**config.mk**
```make
export PLATFORM = ihp-sg13g2
export DESIGN_NAME = bin2bcd_seq
export DESIGN_NICKNAME = d
export VERILOG_FILES = /design/src/rtl/calc_pkg.sv /design/src/rtl/bcd_add3.sv /design/src/rtl/bin2bcd_seq.sv
export SDC_FILE = /design/constraint.sdc
export NUM_CORES = 1
export LEC_CHECK = 0
export BUFFER_PORTS_ARGS = -buffer_cell sg13g2_buf_2
export CORE_UTILIZATION = 40
export DETAILED_ROUTE_END_ITERATION = 12
export GPL_TIMING_DRIVEN = 0
export PLACE_DENSITY_LB_ADDON = 0.15
export SLEW_MARGIN = 20
export SYNTH_ARGS = -nofsm -noshare
export SYNTH_HDL_FRONTEND = slang
export SYNTH_SLANG_ARGS = --single-unit
```
**constraint.sdc**
```tcl
create_clock -name clk -period 1.87 [get_ports clk]
set_clock_uncertainty 0.05 [all_clocks]
set_input_delay 0.2805 -clock clk [delete_from_list [all_inputs] [get_ports clk]]
set_output_delay 0.2805 -clock clk [all_outputs]
set_load 0.01 [all_outputs]
```
**src/rtl/calc_pkg.sv**
```systemverilog
// Shared types and constants for the sequential binary-to-BCD converter.
package calc_pkg;

  localparam int unsigned BCD_W = 4;

  typedef enum logic [1:0] {
    IDLE,
    SHIFT,
    DONE
  } state_t;

  // Smallest digit count whose decimal range exceeds 2^bits.
  function automatic int unsigned min_digits(input int unsigned bits);
    longint unsigned limit;
    longint unsigned pow;
    int unsigned     d;
    limit = 64'd1 << bits;
    pow   = 64'd10;
    d     = 1;
    for (int unsigned i = 0; i < 20; i++) begin
      if (pow <= limit) begin
        pow = pow * 64'd10;
        d   = d + 1;
      end
    end
    return d;
  endfunction

endpackage

```
**src/rtl/bcd_add3.sv**
```systemverilog
// Double-dabble digit correction: adds 3 to a BCD digit of 5 or more.
module bcd_add3
  import calc_pkg::*;
(
  input  logic [BCD_W-1:0] digit,
  output logic [BCD_W-1:0] corrected
);

  always_comb begin
    corrected = digit;
    if (digit >= BCD_W'(5)) corrected = digit + BCD_W'(3);
  end

endmodule

```
**src/rtl/bin2bcd_seq.sv**
```systemverilog
// Sequential double-dabble binary-to-BCD converter with valid/ready handshakes.
// Optional macro BIN2BCD_SIGNED_EN: two's-complement input and a neg output.
module bin2bcd_seq
  import calc_pkg::*;
#(
  parameter int unsigned BITS   = 16,
  parameter int unsigned DIGITS = 5
) (
  input  logic                    clk,
  input  logic                    rst,
  input  logic                    in_valid,
  output logic                    in_ready,
  input  logic [BITS-1:0]         value,
  output logic                    out_valid,
  input  logic                    out_ready,
  output logic [BCD_W*DIGITS-1:0] bcd,
  output logic [DIGITS-1:0]       blank
`ifdef BIN2BCD_SIGNED_EN
  ,
  output logic                    neg
`endif
);

  localparam int unsigned CNT_W = $clog2(BITS + 1);
  localparam int unsigned ACC_W = BCD_W * DIGITS;
`ifdef BIN2BCD_SIGNED_EN
  localparam int unsigned MAG_BITS = BITS - 1;
`else
  localparam int unsigned MAG_BITS = BITS;
`endif
  localparam logic [DIGITS-1:0] BLANK_RST = {DIGITS{1'b1}} << 1;

  if (DIGITS < min_digits(MAG_BITS)) begin : g_digits_too_small
    $error("bin2bcd_seq: DIGITS too small for BITS");
  end

  state_t             state;
  state_t             state_next;
  logic [ACC_W-1:0]   acc;
  logic [ACC_W-1:0]   acc_fixed;
  logic [BITS-1:0]    operand;
  logic [BITS-1:0]    mag;
  logic [CNT_W-1:0]   count;
  logic [DIGITS-1:0]  blank_next;
  logic               zero_above;
`ifdef BIN2BCD_SIGNED_EN
  logic               neg_pend;
`endif

  for (genvar gi = 0; gi < DIGITS; gi++) begin : g_digit
    bcd_add3 u_add3 (
      .digit    (acc[gi*BCD_W +: BCD_W]),
      .corrected(acc_fixed[gi*BCD_W +: BCD_W])
    );
  end

  always_comb begin
`ifdef BIN2BCD_SIGNED_EN
    mag = value[BITS-1] ? -value : value;
`else
    mag = value;
`endif
  end

  always_comb begin
    blank_next = '0;
    zero_above = 1'b1;
    for (int unsigned i = DIGITS - 1; i >= 1; i--) begin
      zero_above    = zero_above && (acc[i*BCD_W +: BCD_W] == '0);
      blank_next[i] = zero_above;
    end
  end

  assign in_ready  = (state == IDLE);
  assign out_valid = (state == DONE);

  always_ff @(posedge clk) begin
    if (rst) state <= IDLE;
    else     state <= state_next;
  end

  // The count==0 SHIFT cycle only latches the result, giving BITS+1 cycles to out_valid.
  always_comb begin
    state_next = state;
    case (state)
      IDLE:    if (in_valid) state_next = SHIFT;
      SHIFT:   if (count == '0) state_next = DONE;
      DONE:    if (out_ready) state_next = IDLE;
      default: state_next = IDLE;
    endcase
  end

  always_ff @(posedge clk) begin
    if (rst) begin
      acc      <= '0;
      operand  <= '0;
      count    <= '0;
      bcd      <= '0;
      blank    <= BLANK_RST;
`ifdef BIN2BCD_SIGNED_EN
      neg_pend <= 1'b0;
      neg      <= 1'b0;
`endif
    end else begin
      case (state)
        IDLE: begin
          if (in_valid) begin
            acc      <= '0;
            operand  <= mag;
            count    <= CNT_W'(BITS);
`ifdef BIN2BCD_SIGNED_EN
            neg_pend <= value[BITS-1];
`endif
          end
        end
        SHIFT: begin
          if (count != '0) begin
            {acc, operand} <= {acc_fixed[ACC_W-2:0], operand, 1'b0};
            count          <= count - 1'b1;
          end else begin
            bcd   <= acc;
            blank <= blank_next;
`ifdef BIN2BCD_SIGNED_EN
            neg   <= neg_pend;
`endif
          end
        end
        default: ;
      endcase
    end
  end

endmodule
```
* Yosys cells after proc, flatten, opt, wreduce, memory -nomap -nowiden
Cells that the tools add are included.
** Cells by class
- $add $sub $neg :: 6
- $lt $le $gt $ge :: 5
- Equality and inequality tests :: 6
- Multiplexer cells :: 18
- Bitwise gates (word level) :: 1
- Reduce and logical (&&, ||, !) cells :: 14
** Operators by type and width (number)
- 20-bit 2-to-1 mux :: 2
- 20-bit case mux with 2 select lines :: 1
- 16-bit 2-to-1 mux :: 2
- 16-bit case mux with 2 select lines :: 1
- 4-bit by 3-bit >= comparator with 1-bit output (second input constant) :: 5
- 4-bit by 2-bit adder with 4-bit output (second input constant) :: 4
- 4-bit logical NOT :: 4
- 4-bit 2-to-1 mux :: 4
- 5-bit 2-to-1 mux :: 2
- 5-bit case mux with 2 select lines :: 1
- 2-bit 2-to-1 mux :: 3
- 2-bit != test (second input constant) :: 3
- 2-bit case mux with 3 select lines :: 1
- 3-bit AND reduction :: 2
- 5-bit logical NOT :: 1
- 5-bit nonzero test :: 1
- 5-bit by 1-bit subtractor with 5-bit output (second input constant) :: 1
- 3-bit by 2-bit adder with 3-bit output (second input constant) :: 1
- 1-bit logical AND :: 3
- 3-bit 2-to-1 mux :: 1
- 2-bit by 1-bit equality test with 1-bit output (second input constant) :: 1
- 2-bit equality test (second input constant) :: 1
- 2-bit logical NOT :: 1
- 2-bit by 1-bit != test with 1-bit output (second input constant) :: 1
- other kinds (3) :: 3
** Word-level totals
- Flip-flop bits (word level) :: 67
- Input port bits :: 20
- Output and inout port bits :: 27
- Logic and storage cells :: 56

* Depth between registers and ports, before layout
Gate-level depths: netlist of the first run.
- Depth after elaboration :: 4
- Depth in mapped cells :: 6
- Gate-level depth less buffers :: 4

* Hierarchy
A second synthesis of the first run with hierarchy kept.
** Unflattened totals
- Cell total of the unflattened synthesis :: 405
- Area total of the unflattened synthesis :: 6716.7 um^2
** By module, submodules not included
- bin2bcd_seq :: instances 1, cells each 340, area an instance 6000.2 um^2, sequential area each 3282.2 um^2
- bcd_add3 :: instances 5, cells each 13, area an instance 143.3 um^2, sequential area each 0.0 um^2

* Worst setup path after synthesis of the first run
OpenSTA, ideal clock, no wires.
- Path type :: flip-flop to flip-flop
- Start :: register count[0]
- End :: register blank[4]
- Library setup time :: 119 ps
- Data arrival time :: 949 ps
- Required time :: 1701 ps
- Path slack :: 752 ps
- Cell stages (with the launch flop) :: 5
- Path buffers :: 0
- Period minus slack after synthesis :: 1118 ps
- Cell sequence :: dfrbpq_1 or4_1 nor3_2 mux2_2 or2_1
** On the way
- Word-level cells in the longest chain between the ends :: 3
** RTL lines
- start, declared :: RTL line bin2bcd_seq.sv:43 : logic [CNT_W-1:0] count;
- start signal, assigned :: RTL line bin2bcd_seq.sv:110 : count <= CNT_W'(BITS);
- start signal, assigned :: RTL line bin2bcd_seq.sv:119 : count <= count - 1'b1;
- 5-bit nonzero test :: RTL line bin2bcd_seq.sv:117 : if (count != '0) begin
- 1-bit NOT (no line)
- 2-bit AND reduction (no line)
- end signal, assigned :: RTL line bin2bcd_seq.sv:122 : blank <= blank_next;
- end, declared :: RTL line bin2bcd_seq.sv:17 : output logic [DIGITS-1:0] blank
No other way between the ends.
A chain may end at the register's enable or synchronous reset.

* Final worst setup path of the first run
- Start :: register count[0]
- End :: register acc[9]
** On the way
- Word-level cells in the longest chain between the ends :: 3
** RTL lines
- 5-bit nonzero test :: RTL line bin2bcd_seq.sv:117
- 2-bit != test (no line)
- 3-bit AND reduction (no line)
- end signal, assigned :: RTL line bin2bcd_seq.sv:118 : {acc, operand} <= {acc_fixed[ACC_W-2:0], operand, 1'b0};
- end, declared :: RTL line bin2bcd_seq.sv:39 : logic [ACC_W-1:0] acc;
No other way between the ends.

==> impl_metrics.py, run 1 <==
metrics = {
    "drt": {
        "avgRoutedWirePerCell_um": 20.9,
        "drt_first_pass_iters": 4,
        "antenna_left": 0,
        "viasPerCell": 5.21,
        "drtIter0Drc": 165,
        "wl_metal4_um": 172,
        "route.metal3.wl_um": 5080,
        "highest_layer": "Metal4",
        "wirelength_um": 11500,
        "wl_metal2_um": 6220,
        "vias": 2861,
        "drc": 0,
    },
    "worst_setup_path": {
        "path_max_fanout": 8,
        "end_kind": "register",
        "critical_path_arrival_ns": 1.74,
        "start_kind": "register",
        "cp.required_ns": 2.02,
        "crit_type": "register to register",
    },
    "synthesis": {
        "synth_area_leaders": "dfrbpq_1 52%, a21oi_1 9.5%, nand2_1 8.2%",
        "ys_warn_count": 1,
        "avgSynthCellArea_sq_um": 16.2,
        "netlist_instances": 389,
        "syn_area_sq_mm": 0.00629,
        "ys_types": 31,
        "yosys.area.top_type": "dfrbpq_1",
        "yosys_register_bits": 67,
        "synth_top_area_share_pct": 52.1,
        "synth-seq-area-share_pct": 52.1,
        "synthFlopType": "dfrbpq_1",
    },
    "sta": {
        "fmax_ghz": 0.629,
        "tightest_slew_ns": 0.430,
        "finalHoldViolations": 0,
        "slew-limit-headroom_pct": 82.9,
        "fanout_violations": 1,
        "rsz0062_at_grt": "false",
        "period_share_pct": 85.0,
        "slew_violations": 0,
        "min_period_ns": 1.59,
        "setup_violations": 0,
        "fin_setup_tns_ns": 0,
    },
    "place": {
        "numPortBuffers": 44,
        "hpwlAfterDp_um": 8760,
        "routabilityCongestion": 0.480,
        "place_area_sq_mm": 0.00732,
    },
    "clocking": {
        "hold_buffers": 0,
        "cts_tree": "done",
        "clock_latency_ns": 0.33,
        "htree_levels": 4,
        "ctsResizeCount": 0,
        "cts_root_buffer": "buf_4",
        "clock_sinks": 67,
        "cts_buffers": 17,
        "cts_setup_buffers": 0,
        "clk_pin_slew_worst_paths_ns": 0.03,
        "clock_path_buffers": 2,
    },
    "final_layout": {
        "nets": 558,
        "fin_area_sq_mm": 0.00778,
        "diodes": 0,
        "layout-drive-gt1-share_pct": 14.6,
        "layout_common_cells": "71 x nand2_1, 67 x dfrbpq_1, 67 x tiehi, 66 x a21oi_1, 51 x buf_2",
        "area_delta_synth_final_pct": 23.6,
        "mostFrequentLayoutCell": "nand2_1",
        "fillers": 893,
    },
    "floorplan": {
        "die_height_um": 160,
        "initial_core_util_pct": 41.7,
        "rows": 32,
        "nWellTaps": 0,
        "num_io_pins": 47,
        "dieArea_sq_mm": 0.0257,
        "die_w_um": 160,
        "core-area_sq_mm": 0.0151,
    },
    "run_status": {
        "violations": "fanout limit",
        "status": "finished, violations left",
    },
    "power_and_ir_drop": {
        "leakagePower_nw": 488,
        "power_density_mw_per_mm2": 476,
        "ir_worst_vdd_v": 0.0154,
    },
    "global_route": {
        "track_usage_pct": 6.37,
        "grt_pass1_wl_um": 18700,
        "grt_antenna_before_repair": 0,
        "first_global_vias": 2980,
        "grt_max_degree": 17,
        "overflow": 0,
    },
    "min_path": {
        "hp-class": "primary input to register",
    },
    "run": {
        "maxCapViolations": 0,
    },
}
==> synth_stat cells (2+ instances only) <==
library cell / instances
and2_1: 10
nor2b_1: 5
buf_1: 12
buf_2: 7
mux2_1: 15
inv_1: 10
dfrbpq_1: 67
a21o_1: 8
nand3_1: 7
nand2_1: 71
nor3_1: 5
buf_8: 2
nor2_1: 15
o21ai_1: 25
xnor2_1: 4
buf_4: 4
nand2b_1: 41
mux2_2: 2
a21oi_1: 66
nand3b_1: 2
==> power breakdown <==
group / total, W / internal (W) / switching (W)
combinational: 0.000542 / 0.000272 / 0.000269
clock: 0.00109 / 0.000665 / 0.000424
sequential: 0.00208 / 0.00204 / 0.0000372
total: 0.00371 / 0.00298 / 0.000731
==> sequential cells by signal, indices dropped and copies added (netlist names) <==
signal   cells
state        2
count        5
operand     16
acc         20
blank        4
bcd         20
==> final cells by class <==
class | count | area [sq um] | area share [%]
Inverter | 10 | 54.4 | 0.700
Buffer | 25 | 256 | 3.29
Clock inverter | 13 | 70.8 | 0.910
Multi-Input combinational cell | 285 | 2690 | 34.5
Timing Repair Buffer | 64 | 544 | 7.00
Tie cell | 68 | 494 | 6.34
Sequential cell | 67 | 3280 | 42.2
Clock buffer | 17 | 392 | 5.04
==> path summary, 6_finish.rpt <==
| path | start | to | slack (ns) | depth (start not counted) |
|---|---|---|---|---|
| max | count[0] | acc[9] | 0.28 | 8 |
| min | value[0] | operand[0] | 0.08 | 3 |
| max reg2reg | count[0] | acc[9] | 0.28 | 8 |
| min reg2reg | bcd[15] | bcd[15] | 0.25 | 2 |
==> stage by stage <==
stage                     util (%)  power (W)  setup slack (ns)  hold WS (ns)  instances
final                         51.5    0.00371             0.281        0.0835        549
after CTS                     51.5    0.00374             0.273        0.0704        549
after global placement        47.5    0.00260             0.566         0.238        499
after global routing          51.5    0.00387             0.126        0.0551        549
after floorplan                  -    0.00248             0.752         0.223        455
after detailed placement      48.5    0.00265             0.223         0.240        519
==> critical path: stages, from the launching register on <==
cell and delay, ns:
dfrbpq_1 0.23, nor4_2 0.26, a221oi_1 0.16, buf_4 0.12, buf_1 0.15, buf_4 0.12, buf_1 0.17, nand2b_1 0.12
a21oi_1 0.08
==> per-layer routing <==
layer | vias up | global-route usage (%)
Metal1 | 1596 | -
Metal2 | 1238 | 15.9
Metal3 | 27 | 10.2
Metal4 | 0 | 0
Metal5 | - | 0
==> cells by family after synthesis <==
kind of cell	synth area share [%]
AND/OR/NAND/NOR	21.6
AO/OA/AOI/OAI	15.2
flip-flops	52.1
buffers and inverters	4.93
multiplexers	4.96
XOR/XNOR	0.922
other	0.231
(Power assumes the default switching activity.)
==> inputs of run 2 (changes only) <==
==> constraint.sdc (replaced) <==
create_clock -name clk -period 1.6 [get_ports clk]
set_clock_uncertainty 0.05 [all_clocks]
set_input_delay 0.24 -clock clk [delete_from_list [all_inputs] [get_ports clk]]
set_output_delay 0.24 -clock clk [all_outputs]
set_load 0.01 [all_outputs]
==> run 2 against run 1 <==
Effect of this change: the run still ends with fanout limit unresolved; critical path type unchanged; combinational power up 21%; routed wire length up 0.30%; setup slack worse by 0.12 ns; critical endpoint is now acc[7]; sequential power up 17%; cell count up 1.3%.
==> impl_metrics.py, run 2 (synthesis results as in run 1) <==
metrics = {
    "place": {
        "numPortBuffers": 44,
        "routabilityCongestion": 0.480,
        "dp.cells": 519,
        "pre_cts_ws_ns": -0.00616,
        "hpwlAfterDp_um": 8760,
    },
    "final_layout": {
        "layout-drive-gt1-share_pct": 15.3,
        "final_core_util_pct": 51.9,
        "mostFrequentLayoutCell": "nand2_1",
        "nets": 565,
        "diodes": 0,
        "layout_common_cells": "71 x nand2_1, 67 x dfrbpq_1, 67 x tiehi, 66 x a21oi_1, 56 x buf_2",
        "finalNonFillerCells": 556,
        "fillers": 887,
        "largestRegisters": "acc: 20 flops, bcd: 20 flops, operand: 16 flops",
        "area_delta_synth_final_pct": 24.6,
    },
    "sta": {
        "min_period_ns": 1.44,
        "slew-limit-headroom_pct": 82.2,
        "fanout_violations": 1,
        "finalHoldViolations": 0,
        "setup_violations": 0,
        "period_share_pct": 90.0,
        "fmax_ghz": 0.695,
        "rsz0062_at_grt": "false",
        "fin_setup_tns_ns": 0,
        "tightest_slew_ns": 0.446,
        "worst_slack_ns": 0.160,
        "slew_violations": 0,
    },
    "global_route": {
        "grt_antenna_before_repair": 0,
        "first_global_vias": 2980,
        "grt_pass1_wl_um": 18700,
        "track_usage_pct": 6.37,
        "grt_max_degree": 17,
        "overflow": 0,
    },
    "drt": {
        "drt_first_pass_iters": 4,
        "wirelength_um": 11500,
        "avgRoutedWirePerCell_um": 20.7,
        "wl_metal2_um": 6170,
        "route.metal3.wl_um": 5130,
        "antenna_left": 0,
        "drc": 0,
        "vias": 2882,
        "drtIter0Drc": 172,
        "viasPerCell": 5.18,
        "wl_metal4_um": 211,
    },
    "clocking": {
        "cts_tree": "done",
        "cts_root_buffer": "buf_4",
        "htree_levels": 4,
        "clock_path_buffers": 2,
        "clk_pin_slew_worst_paths_ns": 0.03,
        "hold_buffers": 0,
        "cts_buffers": 17,
        "clock_sinks": 67,
        "clock_latency_ns": 0.33,
    },
    "worst_setup_path": {
        "reg2reg_to": "acc[7]",
        "end_kind": "register",
        "r2r_slack_ns": 0.16,
        "r2r_cells": 8,
        "critical_path_arrival_ns": 1.60,
        "path_max_fanout": 8,
        "start_kind": "register",
        "cp.required_ns": 1.76,
        "crit_type": "register to register",
        "rr_startpoint": "count[0]",
    },
    "min_path": {
        "min_to": "operand[0]",
        "hp-class": "primary input to register",
        "whs_path_depth": 3,
        "worstHoldStart": "value[0]",
    },
    "floorplan": {
        "rows": 32,
        "nWellTaps": 0,
        "die_w_um": 160,
        "dieArea_sq_mm": 0.0257,
        "die_height_um": 160,
        "num_io_pins": 47,
        "initial_core_util_pct": 41.7,
        "core-area_sq_mm": 0.0151,
    },
    "run_status": {
        "violations": "fanout limit",
        "status": "finished, violations left",
    },
    "power_and_ir_drop": {
        "p_total_w": 0.00436,
        "power_density_mw_per_mm2": 556,
        "leakagePower_nw": 485,
        "ir_worst_vdd_v": 0.0180,
    },
    "run": {
        "maxCapViolations": 0,
    },
}
[run 2: cell count changes in the layout (fill, tap and decap cells not counted)]
cell	before	now
buf_1	32	34
buf_2	51	56
[run 2: where the power goes]
| group | internal, W | switching, W |
|---|---|---|
| sequential | 0.00238 | 0.0000434 |
| clock | 0.000777 | 0.000497 |
| combinational | 0.000335 | 0.000321 |
| total | 0.00349 | 0.000862 |
[run 2: worst max-delay path, cell delays in order (launching register included)]
cell	delay (ns)
dfrbpq_1	0.25
nor4_2	0.08
a221oi_1	0.19
buf_4	0.16
buf_2	0.13
buf_4	0.12
buf_1	0.17
nand2b_1	0.12
a21oi_1	0.06
[run 2: final cells by class]
| class | count | area, sq um | share of cell area, % |
|---|---|---|---|
| clock inverter | 13 | 70.8 | 0.903 |
| multi-input combinational | 285 | 2690 | 34.3 |
| sequential | 67 | 3280 | 41.9 |
| inverter | 10 | 54.4 | 0.694 |
| tie | 68 | 494 | 6.29 |
| buffer | 25 | 256 | 3.26 |
| clock buffer | 17 | 392 | 5.00 |
| timing repair buffer | 71 | 604 | 7.71 |
[run 2: stage by stage]
stage          hold WS, ns  instance area (sq um)
2_1_floorplan        0.223                   6770
4_1_cts             0.0299                   7780
5_1_grt             0.0146                   7840
3_3_place_gp         0.238                   7170
6_report            0.0432                   7840
3_5_place_dp         0.240                   7320
[run 2: routing by layer]
metal / vias to the layer above / track usage, % / part of all wire, %
Metal1: 1609 / - / -
Metal5: - / 0 / 0
Metal2: 1243 / 15.9 / 54
Metal3: 30 / 10.2 / 45
Metal4: 0 / 0 / 1.8
[run 2: how the worst max path moves through the flow]
stage	endpoint	slack, ns	cells after the start	from
final	acc[7]	0.16	8	count[0]
after global routing	bcd[17]	0.04	9	state[1]
after CTS	acc[9]	0.003	8	count[0]
after detailed placement	acc[9]	-0.006	9	in_valid
after global placement	count[0]	0.30	4	count[0]
after floorplan	blank[4]	0.48	4	count[0]
[run 2: repair_timing]
action                                  in CTS  in global routing
endpoints found under the setup margin       0                 42
gates resized for setup                      0                  3
setup buffers                                0                  7
